`config.mk`:
```
export PLATFORM = ihp-sg13g2
export DESIGN_NAME = cfs_algn_ctrl_flat
export DESIGN_NICKNAME = d
export VERILOG_FILES = /design/src/rtl/cfs_algn_ctrl_if.sv /design/src/rtl/cfs_algn_ctrl.sv /design/src/flat_wrapper.sv
export SDC_FILE = /design/constraint.sdc
export NUM_CORES = 1
export LEC_CHECK = 0
export BUFFER_PORTS_ARGS = -buffer_cell sg13g2_buf_4
export CAP_MARGIN = 40
export CELL_PAD_IN_SITES_DETAIL_PLACEMENT = 2
export CELL_PAD_IN_SITES_GLOBAL_PLACEMENT = 2
export CORE_MARGIN = 20
export CORE_UTILIZATION = 40
export DETAILED_ROUTE_END_ITERATION = 10
export PLACE_DENSITY_LB_ADDON = 0.1
export SYNTH_ARGS = -nofsm -noshare
export SYNTH_HDL_FRONTEND = slang
export SYNTH_SLANG_ARGS = --single-unit
```
`constraint.sdc`:
```
create_clock -name clk -period 2.89 [get_ports clk]
set_input_delay 0.1445 -clock clk [delete_from_list [all_inputs] [get_ports clk]]
set_output_delay 0.1445 -clock clk [all_outputs]
set_load 0.01 [all_outputs]
```
`src/rtl/cfs_algn_ctrl_if.sv`:
```
// RX-pop / TX-push handshake bundle between the aligner controller and its FIFOs.
// master = controller side, slave = FIFO side.
interface cfs_algn_ctrl_if #(
    parameter int unsigned ALGN_DATA_WIDTH = 32
);
    localparam int unsigned DATA_BYTES        = ALGN_DATA_WIDTH / 8;
    localparam int unsigned ALGN_OFFSET_WIDTH = (ALGN_DATA_WIDTH <= 8) ? 1 : $clog2(DATA_BYTES);
    localparam int unsigned ALGN_SIZE_WIDTH   = $clog2(DATA_BYTES) + 1;
    localparam int unsigned FIFO_WIDTH        = ALGN_DATA_WIDTH + ALGN_OFFSET_WIDTH + ALGN_SIZE_WIDTH;

    logic                  pop_valid;
    logic [FIFO_WIDTH-1:0] pop_data;
    logic                  pop_ready;
    logic                  push_valid;
    logic [FIFO_WIDTH-1:0] push_data;
    logic                  push_ready;

    modport master (
        input  pop_valid, pop_data, push_ready,
        output pop_ready, push_valid, push_data
    );

    modport slave (
        output pop_valid, pop_data, push_ready,
        input  pop_ready, push_valid, push_data
    );
endinterface

```
`src/rtl/cfs_algn_ctrl.sv`:
```
// Aligner controller: repacks unaligned RX beats into ctrl_size/ctrl_offset TX beats through a byte accumulator.
// Optional macro CFS_ALGN_CTRL_PARTIAL_FLUSH_EN: flush emits the residual bytes as one short final beat.
module cfs_algn_ctrl #(
    parameter  int unsigned ALGN_DATA_WIDTH   = 32,
    parameter  int unsigned ACC_BYTES         = 2 * ALGN_DATA_WIDTH / 8,
    localparam int unsigned DATA_BYTES        = ALGN_DATA_WIDTH / 8,
    localparam int unsigned ALGN_OFFSET_WIDTH = (ALGN_DATA_WIDTH <= 8) ? 1 : $clog2(DATA_BYTES),
    localparam int unsigned ALGN_SIZE_WIDTH   = $clog2(DATA_BYTES) + 1,
    localparam int unsigned ACC_CNT_WIDTH     = $clog2(ACC_BYTES + 1)
) (
    input  logic                         clk,
    input  logic                         reset,
    cfs_algn_ctrl_if.master              bus,
    input  logic [ALGN_OFFSET_WIDTH-1:0] ctrl_offset,
    input  logic [ALGN_SIZE_WIDTH-1:0]   ctrl_size,
    input  logic                         flush,
    output logic [ACC_CNT_WIDTH-1:0]     acc_count,
    output logic                         drop_pulse
);
    localparam int unsigned ACC_IDX_WIDTH = $clog2(ACC_BYTES);

    typedef struct packed {
        logic [ALGN_SIZE_WIDTH-1:0]   size;
        logic [ALGN_OFFSET_WIDTH-1:0] offset;
        logic [ALGN_DATA_WIDTH-1:0]   data;
    } beat_t;

    logic [7:0]               acc_q [ACC_BYTES];
    logic [7:0]               acc_d [ACC_BYTES];
    logic [ACC_CNT_WIDTH-1:0] acc_cnt_q, acc_cnt_d;
    logic                     push_valid_q, push_valid_d;
    beat_t                    push_data_q, push_data_d;
    logic                     drop_pulse_q, drop_pulse_d;
    logic                     flush_pending;

    beat_t       in_beat;
    logic [7:0]  in_bytes [DATA_BYTES];
    int unsigned in_size, in_off, c_size, c_off, cnt, rm_cnt, tail;
    logic        in_legal, ctrl_legal, space_ok, pop_fire, out_free, load, final_load;

    // Field decode and legality of the incoming beat and of the control setting
    always_comb begin
        in_beat    = bus.pop_data;
        in_size    = 32'(in_beat.size);
        in_off     = 32'(in_beat.offset);
        c_size     = 32'(ctrl_size);
        c_off      = 32'(ctrl_offset);
        cnt        = 32'(acc_cnt_q);
        in_legal   = (in_size != 0) && (in_off + in_size <= DATA_BYTES);
        ctrl_legal = (c_size != 0) && (c_off + c_size <= DATA_BYTES);
        space_ok   = (ACC_BYTES - cnt) >= DATA_BYTES;
        for (int unsigned k = 0; k < DATA_BYTES; k++) begin
            in_bytes[k] = in_beat.data[8*k +: 8];
        end
    end

    // Acceptance depends only on registered state plus reset/flush, never on pop_valid
    assign bus.pop_ready = !reset && !flush && !flush_pending && space_ok;
    assign pop_fire      = bus.pop_valid && bus.pop_ready;
    assign out_free      = !push_valid_q || bus.push_ready;

`ifdef CFS_ALGN_CTRL_PARTIAL_FLUSH_EN
    logic flush_pending_q, flush_pending_d;
    assign flush_pending = flush_pending_q;
`else
    assign flush_pending = 1'b0;
`endif

    // Next-state: head removal into the output register, tail append, flush
    always_comb begin
        acc_d        = acc_q;
        acc_cnt_d    = acc_cnt_q;
        push_valid_d = push_valid_q;
        push_data_d  = push_data_q;
        drop_pulse_d = pop_fire && !in_legal;
`ifdef CFS_ALGN_CTRL_PARTIAL_FLUSH_EN
        flush_pending_d = flush_pending_q;
        final_load      = out_free && flush_pending_q;
`else
        final_load      = 1'b0;
`endif
        load   = out_free && ctrl_legal && !flush_pending && (cnt >= c_size);
        rm_cnt = 0;

        if (load || final_load) begin
            rm_cnt             = load ? c_size : cnt;
            push_valid_d       = 1'b1;
            push_data_d.size   = ALGN_SIZE_WIDTH'(rm_cnt);
            push_data_d.offset = ctrl_offset;
            push_data_d.data   = '0;
            for (int unsigned j = 0; j < DATA_BYTES; j++) begin
                if ((j >= c_off) && ((j - c_off) < rm_cnt)) begin
                    push_data_d.data[8*j +: 8] = acc_q[ACC_IDX_WIDTH'(j - c_off)];
                end
            end
        end else if (bus.push_ready) begin
            push_valid_d = 1'b0;
        end

        // Removal works on pre-edge contents; a same-cycle pop lands after the shifted tail
        for (int unsigned i = 0; i < ACC_BYTES; i++) begin
            if (i + rm_cnt < ACC_BYTES) begin
                acc_d[ACC_IDX_WIDTH'(i)] = acc_q[ACC_IDX_WIDTH'(i + rm_cnt)];
            end else begin
                acc_d[ACC_IDX_WIDTH'(i)] = 8'h00;
            end
        end
        tail = cnt - rm_cnt;

        if (pop_fire && in_legal) begin
            for (int unsigned j = 0; j < DATA_BYTES; j++) begin
                if ((j < in_size) && (in_off + j < DATA_BYTES) && (tail + j < ACC_BYTES)) begin
                    acc_d[ACC_IDX_WIDTH'(tail + j)] = in_bytes[ALGN_OFFSET_WIDTH'(in_off + j)];
                end
            end
            acc_cnt_d = ACC_CNT_WIDTH'(tail + in_size);
        end else begin
            acc_cnt_d = ACC_CNT_WIDTH'(tail);
        end

        if (flush && !flush_pending) begin
`ifdef CFS_ALGN_CTRL_PARTIAL_FLUSH_EN
            if ((cnt != 0) && (cnt < c_size)) begin
                flush_pending_d = 1'b1;
            end else begin
                acc_cnt_d = '0;
            end
`else
            acc_cnt_d = '0;
`endif
        end

`ifdef CFS_ALGN_CTRL_PARTIAL_FLUSH_EN
        if (final_load) begin
            flush_pending_d = 1'b0;
        end
`endif
    end

    always_ff @(posedge clk or posedge reset) begin
        if (reset) begin
            for (int unsigned i = 0; i < ACC_BYTES; i++) begin
                acc_q[i] <= 8'h00;
            end
            acc_cnt_q    <= '0;
            push_valid_q <= 1'b0;
            push_data_q  <= '0;
            drop_pulse_q <= 1'b0;
        end else begin
            acc_q        <= acc_d;
            acc_cnt_q    <= acc_cnt_d;
            push_valid_q <= push_valid_d;
            push_data_q  <= push_data_d;
            drop_pulse_q <= drop_pulse_d;
        end
    end

`ifdef CFS_ALGN_CTRL_PARTIAL_FLUSH_EN
    always_ff @(posedge clk or posedge reset) begin
        if (reset) begin
            flush_pending_q <= 1'b0;
        end else begin
            flush_pending_q <= flush_pending_d;
        end
    end
`endif

    assign bus.push_valid = push_valid_q;
    assign bus.push_data  = push_data_q;
    assign acc_count      = acc_cnt_q;
    assign drop_pulse     = drop_pulse_q;

    // A handshake must always leave room for a full input beat
    ap_no_overflow: assert property (@(posedge clk) disable iff (reset)
        pop_fire |-> (32'(acc_cnt_q) + DATA_BYTES <= ACC_BYTES));

    ap_cnt_bound: assert property (@(posedge clk) disable iff (reset)
        32'(acc_cnt_q) <= ACC_BYTES);

endmodule
```
`src/flat_wrapper.sv`:
```
// flat-port wrapper written by rule: the top's interface ports become plain ports
module cfs_algn_ctrl_flat 
#(
    parameter  int unsigned ALGN_DATA_WIDTH   = 32,
    parameter  int unsigned ACC_BYTES         = 2 * ALGN_DATA_WIDTH / 8,
    localparam int unsigned DATA_BYTES        = ALGN_DATA_WIDTH / 8,
    localparam int unsigned ALGN_OFFSET_WIDTH = (ALGN_DATA_WIDTH <= 8) ? 1 : $clog2(DATA_BYTES),
    localparam int unsigned ALGN_SIZE_WIDTH   = $clog2(DATA_BYTES) + 1,
    localparam int unsigned ACC_CNT_WIDTH     = $clog2(ACC_BYTES + 1)
)
  (clk, reset, ctrl_offset, ctrl_size, flush, acc_count, drop_pulse, bus_pop_valid, bus_pop_data, bus_push_ready, bus_pop_ready, bus_push_valid, bus_push_data);
  cfs_algn_ctrl_if #(.ALGN_DATA_WIDTH(ALGN_DATA_WIDTH)) bus_i ();
  input  logic clk;
  input  logic reset;
  input  logic [ALGN_OFFSET_WIDTH-1:0] ctrl_offset;
  input  logic [ALGN_SIZE_WIDTH-1:0] ctrl_size;
  input  logic flush;
  output logic [ACC_CNT_WIDTH-1:0] acc_count;
  output logic drop_pulse;
  input wire logic [$bits(bus_i.pop_valid)-1:0] bus_pop_valid;
  input wire logic [$bits(bus_i.pop_data)-1:0] bus_pop_data;
  input wire logic [$bits(bus_i.push_ready)-1:0] bus_push_ready;
  output wire logic [$bits(bus_i.pop_ready)-1:0] bus_pop_ready;
  output wire logic [$bits(bus_i.push_valid)-1:0] bus_push_valid;
  output wire logic [$bits(bus_i.push_data)-1:0] bus_push_data;
  assign bus_i.pop_valid = bus_pop_valid;
  assign bus_i.pop_data = bus_pop_data;
  assign bus_i.push_ready = bus_push_ready;
  assign bus_pop_ready = bus_i.pop_ready;
  assign bus_push_valid = bus_i.push_valid;
  assign bus_push_data = bus_i.push_data;
  cfs_algn_ctrl #(.ALGN_DATA_WIDTH(ALGN_DATA_WIDTH), .ACC_BYTES(ACC_BYTES)) u_core (.clk(clk), .reset(reset), .bus(bus_i), .ctrl_offset(ctrl_offset), .ctrl_size(ctrl_size), .flush(flush), .acc_count(acc_count), .drop_pulse(drop_pulse));
endmodule
```
==> results.py, run 1 <==
metrics = {
    "cts": {
        "cts.htree.levels": 4,
        "cts_setup_buffers": 0,
        "path_clk_slew_ps": 30,
        "clk_path_buf_depth": 2,
        "insertion_delay_ps": 310,
        "clock-root-buffer": "buf_8",
        "cts_made_buffers": 17,
        "clock-sinks": 107,
        "ctsResizeCount": 0,
        "cts_tree": "built",
    },
    "die": {
        "n_tap_cell": 0,
        "die_h_um": 255.0,
        "pin_count": 91,
        "die_area_um2": 65020,
        "start_util": 0.4071,
        "row_count": 56,
        "fp.coreArea_um2": 45420,
        "fp.dieW_um": 255.0,
    },
    "synth": {
        "synth.avg_cell_area_um2": 13.92,
        "ys_seq_area_frac": 0.2836,
        "yosys_register_bits": 107,
        "syn_inst": 1328,
        "synthDistinctLibCells": 36,
        "synthesis.nets": 1375,
        "netlist_area_um2": 18490,
        "yosys_warnings": 1,
    },
    "detailed_routing": {
        "dr.pass1.iters": 4,
        "via_per_inst": 7.202,
        "ant_nets": 0,
        "drc": 0,
        "route.vias.total": 10390,
        "avgRoutedWirePerCell_um": 39.74,
        "first_iter_violations": 627,
        "drt_wl_total_mm": 57.35,
    },
    "worst_setup_path": {
        "start_kind": "register",
        "required_ps": 3070,
        "crit_arrival_ps": 2690,
        "crit_fanout": 8,
        "end_kind": "register",
        "setup.worst_path.class": "register to register",
    },
    "place": {
        "place.port_buffers": 90,
        "gp_congestion": 0.5111,
        "dp_hpwl_mm": 47.26,
    },
    "timing": {
        "slew_headroom": 0.6505,
        "hold_violations": 0,
        "period_needed_ps": 2508,
        "fin_tns_setup_ps": 0,
        "clock_skew_ps": 14.05,
        "finalMaxSlewViolations": 0,
        "fmax_ghz": 0.3987,
        "finalSetupViolations": 0,
        "tightest_slew_ps": 876.3,
        "drv_fanout": 1,
        "period_share": 0.8679,
        "rsz0062_at_grt": "false",
    },
    "power_and_ir_drop": {
        "p_per_area_nw_per_um2": 288.0,
        "power.leakage_nw": 1620,
        "peakVddDrop_v": 0.02133,
    },
    "final_layout": {
        "utilization": 0.4491,
        "area_growth_pct": 10.33,
        "num-nets-final": 1487,
        "n_antenna_cell": 0,
        "drive_gt1_frac": 0.09841,
    },
    "job": {
        "maxCapViolCount": 0,
    },
    "global_routing": {
        "grt_pass1_vias": 11000,
        "gr-total-overflow": 0,
        "antenna_found_initial": 0,
        "grt.total_usage": 0.1166,
        "grt_max_degree": 17,
        "grt_pass1_wl_mm": 86.11,
    },
    "worst_hold_path": {
        "hold_path_class": "primary input to register",
    },
    "status": {
        "status": "finished, violations left",
        "violations": "max-fanout violations",
    },
}
-- metrics by stage --
step	cell area, um2	instances	hold WS [ps]	power, mW	setup slack (ps)
6_report	20400	1443	36.95	5.876	381.6
5_1_grt	20400	1443	36.61	6.139	202.8
4_1_cts	20400	1443	22.23	5.882	454.9
3_5_place_dp	19610	1420	281.4	4.545	357.4
3_3_place_gp	19610	1420	278.1	4.500	445.2
2_1_floorplan	18490	1328	258.9	3.910	699.1
-- state kept, by name, indices dropped and copies added (netlist names) --
register / count
u_core.acc_count: 4
u_core.acc_q: 64
u_core.bus.push_data: 37
u_core.bus.push_valid: 1
u_core.drop_pulse: 1
-- layout make-up --
type / instances / area [um2]
clock buffers: 17 / 749.3
clock inverters: 5 / 27.22
fillers: 3098 / 25020
multi-input cells: 997 / 11520
repair buffers: 249 / 2491
flip-flops and latches: 107 / 5242
inverters: 68 / 370.1
-- cells by family after synthesis --
kind of cell | count (synthesis) | synth area share
multiplexers | 174 | 0.1945
AO/OA/AOI/OAI | 379 | 0.2190
flip-flops | 107 | 0.2836
buffers and inverters | 224 | 0.09344
AND/OR/NAND/NOR | 438 | 0.2047
XOR/XNOR | 6 | 0.004711
-- repair_timing --
action                                 CTS  global route
hold buffers                             1             0
setup endpoints to repair                0             0
endpoints found under the hold margin    3             0
-- report_power, final --
group,switching (mW),internal [mW]
Combinational,0.817,0.829
Sequential,0.358,2.55
Clock,0.487,0.835
-- routing by layer --
metal	vias to the layer above	track usage	wire length (um)
Metal5	-	0	62
Metal1	5085	-	-
Metal4	10	0.0003338	1600
Metal2	5047	0.2748	28310
Metal3	250	0.1986	27380
-- layout by cell type (no fill, tap or decap), drive strengths merged --
cell type,netlist,layout
a21o,28,28
a21oi,81,81
a221oi,63,63
a22oi,78,78
and2,50,50
and3,2,2
and4,1,1
buf,156,265
dfrbpq,107,107
dlygate4sd3,0,1
inv,68,73
mux2,152,152
mux4,22,22
nand2,121,121
nand2b,34,34
nand3,35,35
nand3b,1,1
nand4,14,14
nor2,103,103
nor2b,28,28
nor3,22,22
nor4,10,10
o21ai,129,129
or2,8,8
or3,3,3
or4,6,6
xnor2,6,6
-- synthesized netlist by cell type, drive strengths merged --
library cell  number  area, um2
and4               1      14.52
mux2             152       2758
o21ai            129       1170
and2              50      453.6
nor2b             28      264.9
nand2            121      878.2
and3               2      25.40
nor3              22      214.1
nor2             103      787.4
a221oi            63      914.5
buf              156       1357
nand2b            34      313.9
mux4              22      838.3
nand4             14      152.4
nand3b             1      12.70
nand3             35      317.5
nor4              10      152.4
a22oi             78      846.2
a21o              28      355.6
or3                3      38.10
inv               68      370.1
a21oi             81      762.0
or2                8      72.58
or4                6      87.09
xnor2              6      87.09
dfrbpq           107       5242
-- final timing paths --
check,from,to,slack (ps),depth (start not counted)
max,u_core.acc_count[2],u_core.acc_q[3],380,10
min,bus_pop_valid,u_core.drop_pulse,40,3
max reg2reg,u_core.acc_count[2],u_core.acc_q[3],380,10
min reg2reg,u_core.bus.push_data[2],u_core.bus.push_data[2],290,2
max in group asynchronous,reset,u_core.acc_q[33],1920,4
min in group asynchronous,reset,u_core.acc_q[26],310,2
-- worst max-delay path, cell delays in order (launching register included) --
cell and delay, ps:
dfrbpq_1 240, inv_1 130, o21ai_1 250, a21oi_2 210, nor4_1 370, or2_1 220
nand4_1 400, buf_1 270, o21ai_1 130, nand2b_1 100, o21ai_1 60
(Power assumes the default switching activity.)
==> run 2: changes to the inputs <==
--- a/config.mk
+++ b/config.mk
@@ -10,9 +10,10 @@
 export CELL_PAD_IN_SITES_DETAIL_PLACEMENT = 2
 export CELL_PAD_IN_SITES_GLOBAL_PLACEMENT = 2
 export CORE_MARGIN = 20
-export CORE_UTILIZATION = 40
+export CORE_UTILIZATION = 43
 export DETAILED_ROUTE_END_ITERATION = 10
 export PLACE_DENSITY_LB_ADDON = 0.1
+export SETUP_SLACK_MARGIN = 0.4
 export SYNTH_ARGS = -nofsm -noshare
 export SYNTH_HDL_FRONTEND = slang
 export SYNTH_SLANG_ARGS = --single-unit
==> constraint.sdc (replaced) <==
create_clock -name clk -period 3.2 [get_ports clk]
set_input_delay 0.16 -clock clk [delete_from_list [all_inputs] [get_ports clk]]
set_output_delay 0.16 -clock clk [all_outputs]
set_load 0.01 [all_outputs]
==> run 2 against run 1 <==
Against the previous run: the run still ends with max-fanout violations unresolved; clock-buffer cell count unchanged; non-clock buffer count is 3 lower; maximum frequency fell by 3.4%; sequential power decreased by 11%; clock skew decreased by 4.7 ps; core utilization up 3.3 points.
==> results.py, run 2 (synthesized netlist as in run 1, its figures left out) <==
metrics = {
    "worst_setup_path": {
        "crit_fanout": 8,
        "end_kind": "register",
        "crit_family": "simple AND/OR/NAND/NOR gates",
        "crit_path_start": "u_core.acc_count[0]",
        "start_kind": "register",
        "path_cells": "inv_1, a221oi_1, a21oi_2, nor4_1, or2_1, buf_1, or4_1, buf_1, buf_1, nand3_1, nor2b_1, o21ai_1",
        "setup.worst_path.class": "register to register",
        "reg2reg_from": "u_core.acc_count[0]",
        "r2r-end": "u_core.acc_q[0]",
        "slowest_stage": "nor4_1",
        "path_common_cell": "buf_1",
        "critPathMaxStageDelay_ps": 350,
        "timing.critical_path.buf_inv": 4,
        "required_ps": 3370,
        "crit_arrival_ps": 2770,
        "rr_worst_depth": 12,
        "reg2reg_slack_ps": 600,
    },
    "cts": {
        "cts_tree": "built",
        "cts.htree.levels": 4,
        "clock-root-buffer": "buf_8",
        "clock-sinks": 107,
        "path_clk_slew_ps": 30,
        "insertion_delay_ps": 310,
        "cts_made_buffers": 17,
        "clk_path_buf_depth": 2,
    },
    "final_layout": {
        "largest_reg_flops": 64,
        "fin_area_um2": 20370,
        "n_antenna_cell": 0,
        "area_growth_pct": 10.20,
        "top_register": "u_core.acc_q",
        "layout_commonest_cell": "mux2_1",
        "final_cell_mix": "mux2_1 (152), buf_1 (148), o21ai_1 (129)",
        "drive_gt1_frac": 0.09722,
        "utilization": 0.4825,
        "num-nets-final": 1484,
    },
    "timing": {
        "hold_violations": 0,
        "slew_headroom": 0.6870,
        "finalSetupViolations": 0,
        "fmax_ghz": 0.3852,
        "finalMaxSlewViolations": 0,
        "clock_skew_ps": 9.365,
        "period_share": 0.8114,
        "drv_fanout": 1,
        "period_needed_ps": 2596,
        "rsz0062_at_grt": "true",
        "tightest_slew_ps": 784.9,
        "fin_tns_setup_ps": 0,
    },
    "power_and_ir_drop": {
        "power.leakage_nw": 1440,
        "p_per_area_nw_per_um2": 260.1,
        "peakVddDrop_v": 0.007370,
    },
    "detailed_routing": {
        "via_per_inst": 7.342,
        "metal3_length_mm": 27.35,
        "dr.pass1.iters": 5,
        "first_iter_violations": 646,
        "drc": 0,
        "wl_metal4_mm": 1.548,
        "route.vias.total": 10570,
        "drt_wl_total_mm": 57.73,
        "ant_nets": 0,
        "wl_metal2_mm": 28.65,
        "avgRoutedWirePerCell_um": 40.09,
    },
    "status": {
        "violations": "max-fanout violations",
        "status": "finished, violations left",
    },
    "worst_hold_path": {
        "min_delay_path_depth": 3,
        "holdCritStartpoint": "bus_pop_valid",
        "hold_path_class": "primary input to register",
        "hold_end": "u_core.drop_pulse",
    },
    "die": {
        "die_area_um2": 61180,
        "row_count": 54,
        "fp.coreArea_um2": 42230,
        "start_util": 0.4378,
        "die_h_um": 247.4,
        "fp.dieW_um": 247.4,
        "n_tap_cell": 0,
        "pin_count": 91,
    },
    "global_routing": {
        "antenna_found_initial": 0,
        "grt_pass1_wl_mm": 85.84,
        "gr-total-overflow": 0,
        "grt_max_degree": 17,
        "grt_pass1_vias": 11210,
        "grt.total_usage": 0.1230,
    },
    "place": {
        "dp_hpwl_mm": 47.22,
        "place.port_buffers": 90,
        "gp_congestion": 0.5249,
        "place_area_um2": 19530,
    },
    "job": {
        "maxCapViolCount": 0,
    },
}
[run 2: changes by cell type in the layout (fill, tap and decap cells not counted)]
| cell | delta |
|---|---|
| buf_1 | -1 |
| buf_2 | -2 |
[run 2: worst max-delay path by stage]
stage / end / cells past startpoint / slack, ps
after global routing: u_core.acc_q[0] / 12 / 390
final: u_core.acc_q[0] / 12 / 600
after global placement: u_core.acc_q[27] / 15 / 620
after CTS: u_core.acc_q[30] / 12 / 550
after detailed placement: u_core.acc_q[27] / 15 / 530
after floorplan: u_core.acc_count[0] / 1 / 990
[run 2: power breakdown]
group / total [mW] / internal (mW) / switching [mW]
clock network: 1.19 / 0.754 / 0.432
logic: 1.51 / 0.748 / 0.760
registers: 2.60 / 2.30 / 0.303
total: 5.30 / 3.80 / 1.49
[run 2: timing repair]
action	in CTS	in global routing
hold buffers	1	0
resized for setup	0	1
endpoints found under the setup margin	0	7
hold endpoints to repair	1	0
setup buffers	0	6
[run 2: per-layer routing]
metal | global-route usage | vias up | part of all wire
Metal5 | 0.001014 | - | 0.0033
Metal4 | 0.001352 | 8 | 0.027
Metal3 | 0.2073 | 247 | 0.47
Metal2 | 0.2909 | 5246 | 0.50
Metal1 | - | 5072 | -
[run 2: metrics by stage]
stage / total power, mW / std cells / worst slack [ps] / hold WS (ps)
floorplan: 3.531 / 1328 / 993.6 / 274.4
global placement: 4.033 / 1411 / 623.3 / 278.6
detailed placement: 4.082 / 1411 / 533.4 / 279.9
CTS: 5.283 / 1434 / 555.0 / 47.93
global route: 5.516 / 1440 / 386.6 / 52.40
finish: 5.300 / 1440 / 603.7 / 57.06
[run 2: cell type report]
cell class | count | area (um2)
inverter | 68 | 370.1
multi-input combinational | 997 | 11520
clock buffer | 17 | 749.3
clock inverter | 5 | 27.22
sequential | 107 | 5242
fill | 2809 | 21850
timing repair buffer | 246 | 2466
[run 2: worst reg2reg max path: stages (launching register included)]
cell	delay (ps)
dfrbpq_1	280
inv_1	140
a221oi_1	260
a21oi_2	150
nor4_1	350
or2_1	190
buf_1	170
or4_1	160
buf_1	180
buf_1	260
nand3_1	130
nor2b_1	100
o21ai_1	90
==> run 3: changes to the inputs <==
--- a/config.mk
+++ b/config.mk
@@ -10,7 +10,7 @@
 export CELL_PAD_IN_SITES_DETAIL_PLACEMENT = 2
 export CELL_PAD_IN_SITES_GLOBAL_PLACEMENT = 2
 export CORE_MARGIN = 20
-export CORE_UTILIZATION = 43
+export CORE_UTILIZATION = 40
 export DETAILED_ROUTE_END_ITERATION = 10
 export PLACE_DENSITY_LB_ADDON = 0.1
 export SETUP_SLACK_MARGIN = 0.4
==> constraint.sdc (replaced) <==
create_clock -name clk -period 2.7 [get_ports clk]
set_input_delay 0.135 -clock clk [delete_from_list [all_inputs] [get_ports clk]]
set_output_delay 0.135 -clock clk [all_outputs]
set_load 0.01 [all_outputs]
==> run 3 against run 2 <==
Against the previous run: the flow still finishes with violations (max-fanout violations); critical path depth unchanged; largest power group unchanged; clock power increased by 19%; global-route usage down 0.43 points; first-iteration DRC count fell by 0.77%; routed wire length rose by 3.4%; die area rose by 6.3%; clock skew shrank 1.4 ps; via count up 0.49%; non-clock buffer count is 58 higher.
==> results.py, run 3 (synthesized netlist as in run 1, its figures left out) <==
metrics = {
    "worst_setup_path": {
        "end_kind": "register",
        "crit_arrival_ps": 2330,
        "crit_path_start": "u_core.bus.push_valid",
        "crit_fanout": 8,
        "start_kind": "register",
        "required_ps": 2890,
        "setup.worst_path.class": "register to register",
        "reg2reg_from": "u_core.bus.push_valid",
    },
    "detailed_routing": {
        "first_iter_violations": 641,
        "ant_nets": 0,
        "via_per_inst": 7.093,
        "drc": 0,
        "dr.pass1.iters": 4,
        "route.vias.total": 10630,
        "avgRoutedWirePerCell_um": 39.87,
        "drt_wl_total_mm": 59.72,
    },
    "global_routing": {
        "grt_pass1_wl_mm": 87.44,
        "gr-total-overflow": 0,
        "grt.total_usage": 0.1187,
        "grt_pass1_vias": 11340,
        "antenna_found_initial": 0,
        "grt_max_degree": 17,
    },
    "final_layout": {
        "largest_reg_flops": 64,
        "num-nets-final": 1542,
        "drive_gt1_frac": 0.1315,
        "area_growth_pct": 13.92,
        "utilization": 0.4637,
        "n_antenna_cell": 0,
        "final_cell_mix": "buf_1 (168), mux2_1 (152), o21ai_1 (129)",
        "layout_commonest_cell": "buf_1",
        "top_register": "u_core.acc_q",
    },
    "timing": {
        "slew_headroom": 0.7326,
        "hold_violations": 0,
        "fin_tns_setup_ps": 0,
        "tightest_slew_ps": 670.5,
        "rsz0062_at_grt": "true",
        "finalMaxSlewViolations": 0,
        "period_needed_ps": 2145,
        "fmax_ghz": 0.4662,
        "clock_skew_ps": 7.951,
        "finalSetupViolations": 0,
        "hold_slack_ps": 89.39,
        "drv_fanout": 1,
        "period_share": 0.7944,
    },
    "power_and_ir_drop": {
        "seq_power_share": 0.490,
        "power_frac_comb": 0.288,
        "switching_share": 0.2880,
        "peakVddDrop_v": 0.004601,
        "p_per_area_nw_per_um2": 302.6,
        "p_clk_frac": 0.222,
        "power.switching_mw": 1.836,
        "p_int_mw": 4.536,
        "power.leakage_nw": 1598,
    },
    "cts": {
        "cts_made_buffers": 17,
        "cts_tree": "built",
        "insertion_delay_ps": 310,
        "clock-root-buffer": "buf_8",
        "clock-sinks": 107,
        "cts.htree.levels": 4,
        "clk_path_buf_depth": 2,
        "path_clk_slew_ps": 30,
    },
    "die": {
        "start_util": 0.4071,
        "die_h_um": 255.0,
        "fp.dieW_um": 255.0,
        "row_count": 56,
        "pin_count": 91,
        "die_area_um2": 65020,
        "n_tap_cell": 0,
        "fp.coreArea_um2": 45420,
    },
    "worst_hold_path": {
        "hold_path_class": "primary input to register",
        "holdCritStartpoint": "bus_pop_data[34]",
    },
    "place": {
        "place.port_buffers": 90,
        "dp_hpwl_mm": 48.04,
        "gp_congestion": 0.5191,
    },
    "status": {
        "status": "finished, violations left",
        "violations": "max-fanout violations",
    },
    "job": {
        "maxCapViolCount": 0,
    },
}
## run 3: cell types whose count changed in the layout (fill, tap and decap cells not counted), moves of 2 or more
cell      change
inv_1         -2
buf_1        +20
nand2b_1      -2
nand2_2       +5
nor2_1        -6
buf_8         +7
nand2b_2      +2
inv_2         +2
nand2_1       -5
buf_4         +3
buf_2        +28
nor2_2        +6
## run 3: cell type report
| class | instances | area [um2] |
|---|---|---|
| Timing Repair Buffer | 304 | 3074 |
| Inverter | 68 | 373.8 |
| Sequential cell | 107 | 5242 |
| Multi-Input combinational cell | 997 | 11600 |
| Clock inverter | 5 | 27.22 |
| Fill cell | 3069 | 24360 |
| Clock buffer | 17 | 749.3 |
## run 3: metrics by stage
step	setup slack (ps)	instances	instance area, um2	total power [mW]
finish	555.1	1498	21060	6.373
global route	376.0	1498	21060	6.645
CTS	413.9	1471	20730	6.343
detailed placement	209.2	1436	19770	4.893
global placement	191.5	1436	19770	4.839
floorplan	518.6	1328	18490	4.185
## run 3: routing by layer
| layer | share of wire | track usage | routed length [um] | up-vias |
|---|---|---|---|---|
| Metal1 | - | - | - | 5189 |
| Metal3 | 0.47 | 0.2019 | 28300 | 231 |
| Metal4 | 0.030 | 0.001469 | 1789 | 0 |
| Metal2 | 0.50 | 0.2794 | 29630 | 5205 |
| Metal5 | 0 | 0 | 0 | - |
## run 3: power groups by stage
stage / logic [mW] / clock network, mW / registers (mW)
floorplan: 1.26 / 0 / 2.92
global placement: 1.72 / 0 / 3.12
detailed placement: 1.76 / 0 / 3.13
CTS: 1.80 / 1.43 / 3.12
global route: 2.00 / 1.49 / 3.16
finish: 1.83 / 1.42 / 3.12
## run 3: final timing paths
path                                                 end  slack [ps]  cells past startpoint
worst max-delay path                    u_core.acc_q[50]         560                     12
worst min-delay path                 u_core.acc_count[0]          90                      4
worst max register to register          u_core.acc_q[50]         560                     12
worst min register to register  u_core.bus.push_data[17]         290                      2
max in group asynchronous               u_core.acc_q[27]        1670                      5
min in group asynchronous              u_core.drop_pulse         180                      2
## run 3: worst max-delay path: stages, from the launching register on
cell and delay, ps:
dfrbpq_1 190, nand2b_1 110, and2_1 150, a21o_1 240
buf_1 140, nand2_1 80, xnor2_1 190, buf_1 170
nor3_1 160, a21oi_1 110, nor2_1 110, buf_4 180
mux2_1 180
## run 3: repair_timing
| action | in CTS | in global routing |
|---|---|---|
| setup buffers | 12 | 27 |
| hold endpoints to repair | 3 | 0 |
| hold buffers | 1 | 0 |
| gates resized for setup | 4 | 28 |
| endpoints found under the setup margin | 49 | 79 |
| pin swaps | 7 | 14 |
